--- config.mk ---
export PLATFORM = asap7
export DESIGN_NAME = mdu_ctrl
export DESIGN_NICKNAME = d
export VERILOG_FILES = /design/src/rtl/common_pkg.sv /design/src/rtl/mdu_pkg.sv /design/src/rtl/mdu_signfix.sv /design/src/rtl/mdu_ctrl.sv
export SDC_FILE = /design/constraint.sdc
export NUM_CORES = 1
export LEC_CHECK = 0
export BUFFER_PORTS_ARGS = -buffer_cell BUFx2_ASAP7_75t_R
export CORE_MARGIN = 0.75
export CORE_UTILIZATION = 45
export CORNER = BC
export DETAILED_ROUTE_END_ITERATION = 10
export GPL_TIMING_DRIVEN = 0
export PLACE_DENSITY_LB_ADDON = 0.15
export SLEW_MARGIN = 5
export SYNTH_ARGS = -nofsm -noshare
export SYNTH_HDL_FRONTEND = slang
export SYNTH_SLANG_ARGS = --single-unit
--- constraint.sdc ---
# times in ps, capacitances in fF
create_clock -name clk -period 1380 [get_ports clk]
set_clock_uncertainty 10 [all_clocks]
set_input_delay 207 -clock clk [delete_from_list [all_inputs] [get_ports clk]]
set_output_delay 207 -clock clk [all_outputs]
set_load 0.5 [all_outputs]
--- src/rtl/common_pkg.sv ---
// Shared scalar types for the core.
package common_pkg;
    typedef logic [31:0] i32;
    typedef logic [63:0] i64;
endpackage

--- src/rtl/mdu_pkg.sv ---
// MDU opcodes, controller states and operand helpers.
package mdu_pkg;
    import common_pkg::*;

    typedef enum logic [2:0] {
        OP_NOP,
        OP_MULT,
        OP_MULTU,
        OP_DIV,
        OP_DIVU,
        OP_MTHI,
        OP_MTLO
    } mdu_op_t;

    typedef enum logic [2:0] {
        S_IDLE,
        S_MUL_WAIT,
        S_DIV_WAIT,
        S_FIX,
        S_DRAIN
    } mdu_state_t;

    function automatic logic is_signed_op(mdu_op_t op);
        return (op == OP_MULT) || (op == OP_DIV);
    endfunction

    // 0x80000000 negates to itself, which is the correct unsigned magnitude
    function automatic i32 magnitude(i32 x, logic sgn);
        return (sgn && x[31]) ? -x : x;
    endfunction
endpackage

--- src/rtl/mdu_signfix.sv ---
// Applies operand signs to unsigned unit results to form HI/LO.
module mdu_signfix
    import common_pkg::*;
(
    input  logic        is_div,
    input  logic        sign_a,
    input  logic        sign_b,
    input  logic [63:0] res,
    output logic [31:0] hi,
    output logic [31:0] lo
);
    i64   prod;
    i32   quo;
    i32   rem;
    logic neg;

    always_comb begin
        neg  = sign_a ^ sign_b;
        prod = neg ? -res : res;
        quo  = res[31:0];
        rem  = res[63:32];
        if (neg)
            quo = -quo;
        // remainder takes the dividend's sign
        if (sign_a)
            rem = -rem;
        hi = is_div ? rem : prod[63:32];
        lo = is_div ? quo : prod[31:0];
    end
endmodule

--- src/rtl/mdu_ctrl.sv ---
// Multiply/divide controller: sequences the external units and owns HI/LO.
module mdu_ctrl
    import common_pkg::*;
    import mdu_pkg::*;
(
    input  logic        clk,
    input  logic        reset,
    input  logic        req_valid,
    input  mdu_op_t     req_op,
    input  logic [31:0] req_a,
    input  logic [31:0] req_b,
    output logic        req_ready,
    input  logic        flush,
    output logic [31:0] hi,
    output logic [31:0] lo,
    output logic        mul_valid,
    output logic        div_valid,
    output logic [31:0] mul_a,
    output logic [31:0] mul_b,
    output logic [31:0] div_a,
    output logic [31:0] div_b,
    input  logic        mul_done,
    input  logic        div_done,
    input  logic [63:0] mul_c,
    input  logic [63:0] div_c
);
    mdu_state_t state, state_n;
    mdu_op_t    op_q;
    logic       sa_q, sb_q;
    i32         ma_q, mb_q;
    i64         res_q;
    i32         hi_q, lo_q;

    logic accept, capture, wr_hi, wr_lo;
    i32   hi_d, lo_d;
    i32   fix_hi, fix_lo;
    logic is_div_q, sgn_in;

    assign is_div_q = (op_q == OP_DIV) || (op_q == OP_DIVU);
    assign sgn_in   = is_signed_op(req_op);

    mdu_signfix u_signfix (
        .is_div (is_div_q),
        .sign_a (sa_q),
        .sign_b (sb_q),
        .res    (res_q),
        .hi     (fix_hi),
        .lo     (fix_lo)
    );

    always_comb begin
        state_n   = state;
        req_ready = 1'b0;
        mul_valid = 1'b0;
        div_valid = 1'b0;
        accept    = 1'b0;
        capture   = 1'b0;
        wr_hi     = 1'b0;
        wr_lo     = 1'b0;
        hi_d      = fix_hi;
        lo_d      = fix_lo;
        case (state)
            S_IDLE: begin
                if (req_valid && !flush) begin
                    case (req_op)
                        OP_MTHI: begin
                            req_ready = 1'b1;
                            wr_hi     = 1'b1;
                            hi_d      = req_a;
                        end
                        OP_MTLO: begin
                            req_ready = 1'b1;
                            wr_lo     = 1'b1;
                            lo_d      = req_a;
                        end
                        OP_MULT, OP_MULTU: begin
                            accept  = 1'b1;
                            state_n = S_MUL_WAIT;
                        end
                        OP_DIV, OP_DIVU: begin
                            if (req_b == '0) begin
                                req_ready = 1'b1;
                            end else begin
                                accept  = 1'b1;
                                state_n = S_DIV_WAIT;
                            end
                        end
                        default: req_ready = 1'b1;
                    endcase
                end
            end
            S_MUL_WAIT: begin
                mul_valid = 1'b1;
                if (flush)
                    state_n = mul_done ? S_IDLE : S_DRAIN;
                else if (mul_done) begin
                    capture = 1'b1;
                    state_n = S_FIX;
                end
            end
            S_DIV_WAIT: begin
                div_valid = 1'b1;
                if (flush)
                    state_n = div_done ? S_IDLE : S_DRAIN;
                else if (div_done) begin
                    capture = 1'b1;
                    state_n = S_FIX;
                end
            end
            S_FIX: begin
                state_n = S_IDLE;
                if (!flush) begin
                    req_ready = 1'b1;
                    wr_hi     = 1'b1;
                    wr_lo     = 1'b1;
                end
            end
            S_DRAIN: begin
                // unit must finish before it can take a new launch
                mul_valid = !is_div_q;
                div_valid = is_div_q;
                if (is_div_q ? div_done : mul_done)
                    state_n = S_IDLE;
            end
            default: state_n = S_IDLE;
        endcase
    end

    always_ff @(posedge clk or posedge reset) begin
        if (reset) begin
            state <= S_IDLE;
            op_q  <= OP_NOP;
            sa_q  <= 1'b0;
            sb_q  <= 1'b0;
            ma_q  <= '0;
            mb_q  <= '0;
            res_q <= '0;
            hi_q  <= '0;
            lo_q  <= '0;
        end else begin
            state <= state_n;
            if (accept) begin
                op_q <= req_op;
                sa_q <= sgn_in & req_a[31];
                sb_q <= sgn_in & req_b[31];
                ma_q <= magnitude(req_a, sgn_in);
                mb_q <= magnitude(req_b, sgn_in);
            end
            if (capture)
                res_q <= is_div_q ? div_c : mul_c;
            if (wr_hi)
                hi_q <= hi_d;
            if (wr_lo)
                lo_q <= lo_d;
        end
    end

    assign hi    = hi_q;
    assign lo    = lo_q;
    assign mul_a = ma_q;
    assign mul_b = mb_q;
    assign div_a = ma_q;
    assign div_b = mb_q;
endmodule

--- asap7_excerpts/config.mk ---
# From asap7/config.mk (excerpt)
# A value set with ?= is a default, which the design's own settings replace.
export DONT_USE_CELLS          = *x1p*_ASAP7* *xp*_ASAP7*
export DONT_USE_CELLS          += SDF* ICG*
export IO_PLACER_H             ?= M4
export IO_PLACER_V             ?= M5
export PLACE_DENSITY ?= 0.60
export MIN_ROUTING_LAYER       ?= M2
export MIN_CLK_ROUTING_LAYER   ?= M4
export MAX_ROUTING_LAYER       ?= M7
--- asap7_excerpts/tech.lef ---
# From asap7/lef/asap7_tech_1x_201209.lef (excerpt)
LAYER M1
  TYPE ROUTING ;
  DIRECTION VERTICAL ;
  PITCH 0.036 ;
  WIDTH 0.018 ;
END M1
LAYER M2
  TYPE ROUTING ;
  DIRECTION HORIZONTAL ;
  WIDTH 0.018 ;
  PITCH 0.045 0.036 ;
END M2
LAYER M3
  TYPE ROUTING ;
  DIRECTION VERTICAL ;
  PITCH 0.036 ;
  WIDTH 0.018 ;
END M3
LAYER M4
  TYPE ROUTING ;
  DIRECTION HORIZONTAL ;
  PITCH 0.048 ;
  WIDTH 0.024 ;
END M4
LAYER M5
  TYPE ROUTING ;
  DIRECTION VERTICAL ;
  PITCH 0.048 ;
  WIDTH 0.024 ;
END M5
LAYER M6
  TYPE ROUTING ;
  DIRECTION HORIZONTAL ;
  PITCH 0.064 ;
  WIDTH 0.032 ;
END M6
LAYER M7
  TYPE ROUTING ;
  DIRECTION VERTICAL ;
  PITCH 0.064 ;
  WIDTH 0.032 ;
  TYPE ROUTING ;
  DIRECTION VERTICAL ;
END M7
# From asap7/lef/asap7sc7p5t_28_R_1x_220121a.lef (excerpt)
SITE asap7sc7p5t
  CLASS CORE ;
  SIZE 0.054 BY 0.270 ;
END asap7sc7p5t
--- asap7_excerpts/setRC.tcl ---
# From asap7/setRC.tcl (excerpt)
# kohm/um and fF/um, for estimates until the routed wires are extracted.
set_layer_rc -layer M2 -resistance 4.62311E-02 -capacitance 1.84542E-01
set_layer_rc -layer M3 -resistance 3.63251E-02 -capacitance 1.53955E-01
set_layer_rc -layer M4 -resistance 2.03083E-02 -capacitance 1.89434E-01
set_layer_rc -layer M5 -resistance 1.93005E-02 -capacitance 1.71593E-01
set_layer_rc -layer M6 -resistance 1.18619E-02 -capacitance 1.76146E-01
set_layer_rc -layer M7 -resistance 1.25311E-02 -capacitance 1.47030E-01
set_wire_rc -signal -resistance 3.23151E-02 -capacitance 1.73323E-01
set_wire_rc -clock -resistance 5.13971E-02 -capacitance 1.44549E-01
--- asap7_excerpts/cells.lib ---
/* An excerpt, not the whole library; the values are those that the flow read. It holds, for a
   selection of cell families, the type with the most instances after synthesis. Some cells of the
   worst setup path after layout are included. Delay tables are given for some arcs of that path,
   cut to the rows and columns near its slews and loads. The other tables are samples, cut to their
   first index points. Units and nominal conditions, the same in each file, are given once.
   Everything else is left out. */
/* asap7/lib/NLDM/asap7sc7p5t_AO_RVT_FF_nldm_211120.lib.gz */
library (asap7sc7p5t_AO_RVT_FF_nldm_211120) {
  delay_model : table_lookup;
  capacitive_load_unit (1,ff);
  leakage_power_unit : "1pW";
  time_unit : "1ps";
  voltage_unit : "1V";
  input_threshold_pct_fall : 50;
  input_threshold_pct_rise : 50;
  nom_temperature : 0;
  nom_voltage : 0.77;
  output_threshold_pct_fall : 50;
  output_threshold_pct_rise : 50;
  slew_lower_threshold_pct_fall : 10;
  slew_lower_threshold_pct_rise : 10;
  slew_upper_threshold_pct_fall : 90;
  slew_upper_threshold_pct_rise : 90;
  operating_conditions (PVT_0P77V_0C) {
    process : 1;
    temperature : 0;
    voltage : 0.77;
  }
  lu_table_template (delay_template_7x7_x1) {
    variable_1 : input_net_transition;
    variable_2 : total_output_net_capacitance;
  }
  cell (AO21x1_ASAP7_75t_R) {
    area : 0.08748;
    pin (Y) {
      direction : output;
      function : "(A1 * A2) + (B)";
      timing () {
        related_pin : "A2";
        timing_sense : positive_unate;
        timing_type : combinational;
        cell_rise (delay_template_7x7_x1) {
          index_1 ("10, 20, 40");
          index_2 ("0.72, 1.44");
          values ( \
            "13.773, 16.0403", \
            "15.9433, 18.2661", \
            "18.6427, 20.9522" \
          );
        }
      }
    }
    pin (A1) {
      direction : input;
      capacitance : 0.620008;
    }
    pin (A2) {
      direction : input;
      capacitance : 0.634173;
    }
    pin (B) {
      direction : input;
      capacitance : 0.634463;
    }
  }
}
/* asap7/lib/NLDM/asap7sc7p5t_INVBUF_RVT_FF_nldm_220122.lib.gz */
library (asap7sc7p5t_INVBUF_RVT_FF_nldm_211120) {
  lu_table_template (delay_template_7x7_x1) {
    variable_1 : input_net_transition;
    variable_2 : total_output_net_capacitance;
  }
  cell (BUFx2_ASAP7_75t_R) {
    area : 0.0729;
    leakage_power () {
      value : 86.9786;
    }
    pin (Y) {
      direction : output;
      function : "A";
      timing () {
        related_pin : "A";
        timing_sense : positive_unate;
        timing_type : combinational;
        cell_rise (delay_template_7x7_x1) {
          index_1 ("5, 10, 20");
          index_2 ("1.44, 2.88");
          values ( \
            "12.833, 15.1458", \
            "14.375, 16.6819", \
            "17.1077, 19.4002" \
          );
        }
        cell_fall (delay_template_7x7_x1) {
          index_1 ("5, 10");
          index_2 ("1.44, 2.88, 5.76");
          values ( \
            "13.3951, 15.6055, 19.421", \
            "15.033, 17.2451, 21.0313" \
          );
        }
      }
    }
    pin (A) {
      direction : input;
      capacitance : 0.577042;
    }
  }
  cell (INVx1_ASAP7_75t_R) {
    area : 0.04374;
    leakage_power () {
      value : 32.6162;
    }
    pin (Y) {
      direction : output;
      function : "!A";
    }
    pin (A) {
      direction : input;
      capacitance : 0.683716;
    }
  }
}
/* asap7/lib/NLDM/asap7sc7p5t_OA_RVT_FF_nldm_211120.lib.gz */
library (asap7sc7p5t_OA_RVT_FF_nldm_211120) {
  cell (OA21x2_ASAP7_75t_R) {
    area : 0.10206;
    leakage_power () {
      value : 118.393;
    }
    pin (Y) {
      direction : output;
      function : "(A1 * B) + (A2 * B)";
    }
    pin (A1) {
      direction : input;
      capacitance : 0.618357;
    }
    pin (A2) {
      direction : input;
      capacitance : 0.64849;
    }
    pin (B) {
      direction : input;
      capacitance : 0.636321;
    }
  }
}
/* asap7/lib/NLDM/asap7sc7p5t_SIMPLE_RVT_FF_nldm_211120.lib.gz */
library (asap7sc7p5t_SIMPLE_RVT_FF_nldm_250407) {
  lu_table_template (delay_template_7x7) {
    variable_1 : input_net_transition;
    variable_2 : total_output_net_capacitance;
  }
  cell (NAND2x1_ASAP7_75t_R) {
    area : 0.08748;
    cell_leakage_power : 73.0228;
    leakage_power () {
      value : 73.0228;
    }
    pin (Y) {
      direction : output;
      function : "(!A) + (!B)";
      timing () {
        related_pin : "B";
        timing_sense : negative_unate;
        timing_type : combinational;
        cell_rise (delay_template_7x7) {
          index_1 ("20, 40");
          index_2 ("0.72, 1.44");
          values ( \
            "10.0462, 12.84", \
            "13.3297, 16.99" \
          );
        }
      }
    }
    pin (A) {
      direction : input;
      capacitance : 1.07898;
    }
    pin (B) {
      direction : input;
      capacitance : 1.08055;
    }
  }
  cell (OR4x1_ASAP7_75t_R) {
    area : 0.10206;
    pin (Y) {
      direction : output;
      function : "(A) + (B) + (C) + (D)";
      timing () {
        related_pin : "C";
        timing_sense : positive_unate;
        timing_type : combinational;
        cell_fall (delay_template_7x7) {
          index_1 ("5, 10, 20");
          index_2 ("0.72, 1.44, 2.88");
          values ( \
            "25.011, 27.8934, 32.5978", \
            "25.9044, 28.7735, 33.4832", \
            "27.6714, 30.5369, 35.2469" \
          );
        }
      }
    }
    pin (A) {
      direction : input;
      capacitance : 0.65693;
    }
    pin (B) {
      direction : input;
      capacitance : 0.613645;
    }
    pin (C) {
      direction : input;
      capacitance : 0.612334;
    }
    pin (D) {
      direction : input;
      capacitance : 0.630443;
    }
  }
  cell (OR5x1_ASAP7_75t_R) {
    area : 0.11664;
    pin (Y) {
      direction : output;
      function : "(A) + (B) + (C) + (D) + (E)";
      timing () {
        related_pin : "C";
        timing_sense : positive_unate;
        timing_type : combinational;
        cell_fall (delay_template_7x7) {
          index_1 ("10, 20");
          index_2 ("1.44, 2.88, 5.76");
          values ( \
            "33.8577, 39.0094, 47.5047", \
            "35.6496, 40.7989, 49.2955" \
          );
        }
      }
    }
    pin (A) {
      direction : input;
      capacitance : 0.56734;
    }
    pin (B) {
      direction : input;
      capacitance : 0.522478;
    }
    pin (C) {
      direction : input;
      capacitance : 0.520474;
    }
    pin (D) {
      direction : input;
      capacitance : 0.52088;
    }
    pin (E) {
      direction : input;
      capacitance : 0.561649;
    }
  }
}
/* asap7/lib/NLDM/asap7sc7p5t_SEQ_RVT_FF_nldm_220123.lib */
library (asap7sc7p5t_SEQ_RVT_FF_nldm_220123) {
  power_lut_template (passive_power_template_7x1) {
    variable_1 : input_transition_time;
  }
  cell (DFFASRHQNx1_ASAP7_75t_R) {
    area : 0.37908;
    leakage_power () {
      value : 190.671;
    }
    pin (QN) {
      direction : output;
      function : "IQN";
    }
    pin (CLK) {
      direction : input;
      capacitance : 0.503152;
      internal_power () {
        when : "(!D * !RESETN * !SETN * !QN)";
        rise_power (passive_power_template_7x1) {
          index_1 ("5, 10");
          values ( \
            "0.3345, 0.32966" \
          );
        }
      }
    }
    pin (D) {
      direction : input;
      capacitance : 0.623429;
    }
    pin (RESETN) {
      direction : input;
      capacitance : 0.802909;
    }
    pin (SETN) {
      direction : input;
      capacitance : 1.16446;
    }
    ff (IQN,IQNN) {
      clear : "!SETN";
      clocked_on : "CLK";
      next_state : "!D";
      preset : "!RESETN";
    }
  }
}
* Word level (Yosys, flattened, before mapping)
Cells that the tools add are included.
** Word-level totals
- Input port bits :: 201
- Bits in registers :: 200
- Word-level logic and storage cells :: 95
** Operators by class
- Reduce and logical (&&, ||, !) cells :: 12
- Add/subtract/negate cells :: 5
- Equal/unequal tests :: 18
- Bitwise gates (word level) :: 3
- Multiplexer cells :: 48
** Operators with widths (count)
- 32-bit 2-to-1 mux :: 12
- 64-bit 2-to-1 mux :: 2
- 32-bit negator :: 4
- 64-bit negator :: 1
- 32-bit logical NOT :: 1
- 3-bit 2-to-1 mux :: 9
- 1-bit case mux with 2 select lines :: 8
- 3-bit by 2-bit == test with 1-bit output, second input constant :: 5
- 3-bit == test, second input constant :: 5
- 1-bit 2-to-1 mux :: 15
- 3-bit case mux with 4 select lines :: 1
- 3-bit inequality test, second input constant :: 3
- 3-bit by 1-bit == test with 1-bit output, second input constant :: 2
- 3-bit case mux with 2 select lines :: 1
- 6-bit AND reduction :: 1
- 2-bit inequality test, second input constant :: 2
- 2-bit OR reduction :: 2
- 1-bit logical AND :: 3
- 3-bit logical NOT :: 1
- 3-bit by 1-bit inequality test with 1-bit output, second input constant :: 1
- 1-bit bitwise AND :: 2
- 1-bit logical NOT :: 2
- 1-bit logical OR :: 2
- 1-bit XOR :: 1

* Longest topological paths before layout
- Depth in word-level cells :: 6
- Mapped depth :: 11
- Depth with buffers taken out :: 7

* Modules after synthesis
Synthesis repeated with hierarchy kept, for this count alone.
** Unflattened totals
- Cells, all modules :: 1588
- Area, all modules :: 204.178 um2
** Modules (own cells, without submodules)
- mdu_ctrl :: cells each 1332, times used 1, area each 174.931 um2
- mdu_signfix :: cells each 256, times used 1, area each 29.247 um2

* Worst setup path before layout
No wires, ideal clock.
- Path kind :: in2out
- Start :: input port req_b[4]
- End :: output port req_ready
- Cell stages on the path :: 8
- Arrival :: 408.1 ps
- Path buffers :: 2
- Data required time :: 1163.0 ps
- Path slack :: 754.9 ps
- Cells stage by stage :: OR5x1 OR5x1 BUFx3 OR4x1 BUFx3 OR5x1 NAND2x1 AO21x1
** Between the ends
- Cells in the longest elaborated chain, start to end :: 5
** Ends and longest elaborated chain
- from (decl) :: RTL line mdu_ctrl.sv:11 : input logic [31:0] req_b,
- 32-bit logical NOT :: RTL line mdu_ctrl.sv:81 : if (req_b == '0) begin
- 1-bit 2-to-1 mux :: RTL line mdu_ctrl.sv:81
- 1-bit case mux with 2 select lines :: RTL line mdu_ctrl.sv:65 : case (req_op)
- 1-bit 2-to-1 mux :: RTL line mdu_ctrl.sv:64 : if (req_valid && !flush) begin
- 1-bit case mux with 2 select lines :: RTL line mdu_ctrl.sv:62 : case (state)
- to (decl) :: RTL line mdu_ctrl.sv:12 : output logic req_ready,
No other way between the ends.

* Final worst setup path
- Start :: input port req_b[3]
- End :: output port req_ready
Same word-level chain as after synthesis.

* Cells and area after synthesis, for the excerpt's cell types
** Instances and area
- INVx1 :: count 212, area of all instances 9.273 um2
- DFFASRHQNx1 :: count 200, area of all instances 75.816 um2
- BUFx2 :: count 153, area of all instances 11.154 um2
- NAND2x1 :: count 114, area of all instances 9.973 um2
- OA21x2 :: count 110, area of all instances 11.227 um2
- AO21x1 :: count 78, area of all instances 6.823 um2
- OR4x1 :: count 11, area of all instances 1.123 um2
- OR5x1 :: count 7, area of all instances 0.816 um2
- types not in the excerpt (28) :: count 701, area of all instances 81.152 um2
- all cells :: count 1586, area of all instances 207.357 um2

* Slew, load and delay along the final worst setup path
Extracted parasitics: loads include the wires, and delays are computed at the effective capacitance, not at the whole load.
** Start of the path
- Path kind :: in2out
- Input arrival :: 207.0 ps
** Arcs
- BUFx2 :: arc A -> Y, edge in and out fall -> fall, wire delay to the input 0.0 ps, input slew 0.1 ps, fanout 4, output load 3.58 fF, cell delay 14.8 ps
- OR5x1 :: arc D -> Y, edge in and out fall -> fall, wire delay to the input 0.3 ps, input slew 12.6 ps, fanout 4, output load 3.38 fF, cell delay 42.0 ps
- OR5x1 :: arc E -> Y, edge in and out fall -> fall, wire delay to the input 0.3 ps, input slew 25.9 ps, fanout 1, output load 0.87 fF, cell delay 35.2 ps
- BUFx3 :: arc A -> Y, edge in and out fall -> fall, wire delay to the input 0.1 ps, input slew 12.1 ps, fanout 7, output load 5.87 fF, cell delay 18.3 ps
- OR4x1 :: arc C -> Y, edge in and out fall -> fall, wire delay to the input 1.2 ps, input slew 14.2 ps, fanout 1, output load 0.77 fF, cell delay 26.8 ps
- BUFx3 :: arc A -> Y, edge in and out fall -> fall, wire delay to the input 0.0 ps, input slew 10.0 ps, fanout 9, output load 7.43 fF, cell delay 18.9 ps
- OR5x1 :: arc C -> Y, edge in and out fall -> fall, wire delay to the input 1.3 ps, input slew 17.0 ps, fanout 4, output load 4.31 fF, cell delay 44.2 ps
- NAND2x1 :: arc B -> Y, edge in and out fall -> rise, wire delay to the input 0.5 ps, input slew 31.2 ps, fanout 1, output load 0.70 fF, cell delay 11.8 ps
- AO21x1 :: arc A2 -> Y, edge in and out rise -> rise, wire delay to the input 0.1 ps, input slew 12.7 ps, fanout 1, output load 0.65 fF, cell delay 14.1 ps
- BUFx2 :: arc A -> Y, edge in and out rise -> rise, wire delay to the input 0.0 ps, input slew 7.7 ps, fanout 1, output load 1.16 fF, cell delay 13.2 ps
** End of the path
- Arrival :: 450.4 ps
- Data required time :: 1163.0 ps
- Path slack :: 712.6 ps

==> impl_metrics.tcl <==
set metrics [dict create \
    fill_cells 2530 \
    final_hold_viol_count 0 \
    cpMostUsedCell "OR5x1" \
    cts-buffers-inserted 17 \
    drt_iter0_drc 436 \
    crit_type "input port to output port" \
    htreeDepth 4 \
    clock_latency_ps 63 \
    hold_path_class "flop to flop" \
    clock_sinks 200 \
    antenna_cells 0 \
    hold_buffers 0 \
    root_buffer "BUFx8" \
    hold_start "div_b[18]" \
    crit_path_start_kind "input port" \
    drt-pass1-iter-count 5 \
    reg2reg_setup_slack_ps 1079 \
    relSlewSlack_pct 56.1 \
    initial_core_util_pct 45.3 \
    cts_tree "done" \
    track_usage_pct 12.9 \
    yosys.cell_count.top_type "INVx1" \
    vdd_drop_max_uv 2740 \
    hold_end "div_b[18]" \
    r2r_end "hi[8]" \
    regArea_um2 75.8 \
    syn_avg_cell_area_um2 0.131 \
    r2r_cells 8 \
    routed_via_density 7.39 \
    ys.flop_type "DFFASRHQNx1" \
    cp_cell_sequence "BUFx2 > OR5x1 > OR5x1 > BUFx3 > OR4x1 > BUFx3 > OR5x1 > NAND2x1 > AO21x1 > BUFx2" \
    fin_crit_sh_pct 48.4 \
    cts.path.max_buffers 2 \
    layout_min_cycle_time_ps 667 \
    yosys.area.top_type "DFFASRHQNx1" \
    io_pins 396 \
    power_mw 1.74 \
    synth_commonest_cells "INVx1, DFFASRHQNx1, BUFx2" \
    critPathMaxStageDelay_ps 44 \
    gp_congestion 0.600 \
    layout-drive-gt1-share_pct 43.7 \
    critPathBufInv 4 \
    synthTopCellsByArea "DFFASRHQNx1, OA21x2, BUFx2" \
    place_hpwl_um 4720 \
    ys_ff_latch 200 \
    ys_types 36 \
    stdcell_count 2373 \
    wl_um 5770 \
    ant_nets 0 \
    top_layer_used "M5" \
    cap_viol_max_count 0 \
    syn_inst 1586 \
    yosysSeqAreaShare_pct 36.6 \
    vias 17500 \
    dp_slack_ps 715 \
    layout.nets 2403 \
    netlist_area_um2 207 \
    drc 0 \
    clk_pin_slew_worst_paths_ps 11 \
    grt_pass1_vias 15300 \
    yosys.area.top_type_share_pct 36.6 \
    endpoint_kind "output port" \
    fp.dieArea_um2 527 \
    overflow 0 \
    wl_m4_um 711 \
    yosysWarnings 1 \
    design.core.area_um2 457 \
    wl_m3_um 2760 \
    crit_family "simple AND/OR/NAND/NOR gates" \
    hold_depth 1 \
    crit_fanout 9 \
    num_rows 79 \
    rsz0062_at_grt "no" \
    cts_resized 0 \
    die_x_um 23.0 \
    setup_slack_ps 713 \
    worst_pin_slew_ps 140 \
    grt_max_degree 57 \
    wl_per_cell_um 2.43 \
    p_leak_nw 142 \
    setup_violations 0 \
    p_per_area_mw_per_mm2 6740 \
    async_flop_share_pct 100 \
    cp_slowest_cell "OR5x1" \
    wl_m2_um 2090 \
    max_clock_freq_mhz 1500 \
    cts_setup_buffers 0 \
    cp.arrival_ps 450 \
    critPathRequiredTime_ps 1163 \
    grt_pass1_wl_um 8560 \
    placedCellCount 2341 \
    die_h_um 23.0 \
    area_growth_pct 24.6 \
    r2r_start "res_q[0]" \
    fin_tns_setup_ps 0 \
    multiInputGateArea_um2 109 \
    outcome "finished clean" \
    portBuffers 395 \
    finalMaxSlewViolations 0 \
]
-- worst register-to-register path, delay by kind of cell, from the launching register on --
family	cells	stage delay, ps
compound gates	3	52
xor+xnor	1	24
buf+inv	1	28
flops	1	57
simple gates	3	113
-- layout make-up --
cell class	instances	area share, %
inverter	212	3.60
clock inverter	9	0.514
multi-input combinational	1006	42.3
buffer	167	5.06
clock buffer	23	2.53
tie	200	3.39
sequential	200	29.4
tap	158	1.78
timing repair buffer	398	11.5
-- worst max path at each step --
stage / from / end / slack, ps / cells past startpoint
finish: req_b[3] / req_ready / 713 / 10
global route: req_b[3] / req_ready / 707 / 10
CTS: req_b[3] / req_ready / 714 / 10
detailed placement: req_b[3] / req_ready / 715 / 10
global placement: reset / div_a[6] / 649 / 2
floorplan: req_b[4] / req_ready / 755 / 8
-- cell usage in the layout (no fill, tap or decap), types with 3 or more instances in the layout --
master       count
OA21x2         110
BUFx3            4
INVx1          211
BUFx16f         19
AOI21x1         87
DFFASRHQNx1    200
INVx5            4
XOR2x2          54
NOR2x1          73
OR4x1           11
OA211x2         76
OR2x2           32
OR5x1            7
AND3x1          66
BUFx6f           9
AND4x1          53
AND2x2          38
BUFx12           3
AO221x1         59
OAI22x1          3
BUFx2          548
AO21x2           5
OR3x1           31
AND5x1          12
AO32x1           7
AO21x1          78
XNOR2x2         51
OAI21x1         28
TIEHIx1        200
BUFx8            4
NAND2x1        114
-- where the power goes --
group | internal, mW | switching (mW) | leakage, nW
Combinational | 0.566 | 0.456 | 111
Clock | 0.140 | 0.0952 | 7.23
Sequential | 0.387 | 0.0947 | 23.9
Total | 1.09 | 0.646 | 142
-- routing by layer --
metal / track usage [%] / vias to the layer above
M6: 0 / 0
M4: 3.32 / 258
M2: 30.7 / 9514
M5: 3.21 / 0
M3: 26.0 / 1368
M1: - / 6386
M7: 0 / -
-- per-stage QoR --
stage / utilization (%) / hold slack (ps) / instance area, µm²
4_1_cts: 56.5 / 29.5 / 258
5_1_grt: 56.5 / 31.3 / 258
3_3_place_gp: 54.6 / 29.1 / 249
3_5_place_dp: 54.8 / 29.3 / 250
6_report: 56.5 / 29.6 / 258
2_1_floorplan: - / 27.2 / 216
-- kinds of logic after synthesis --
family	synth area share (%)
AOI/OAI and AO/OA	25.1
and+or+nand+nor	19.4
buffers and inverters	10.8
DFF	36.6
xor gates and xnor gates	8.12
other	0.0211
-- state kept, by name (all words and copies together), names as in the netlist --
name / count
sa_q: 1
hi: 32
op_q: 3
state: 3
sb_q: 1
lo: 32
div_a: 32
div_b: 32
res_q: 64
Note: power is estimated with default switching activity, not from simulation.
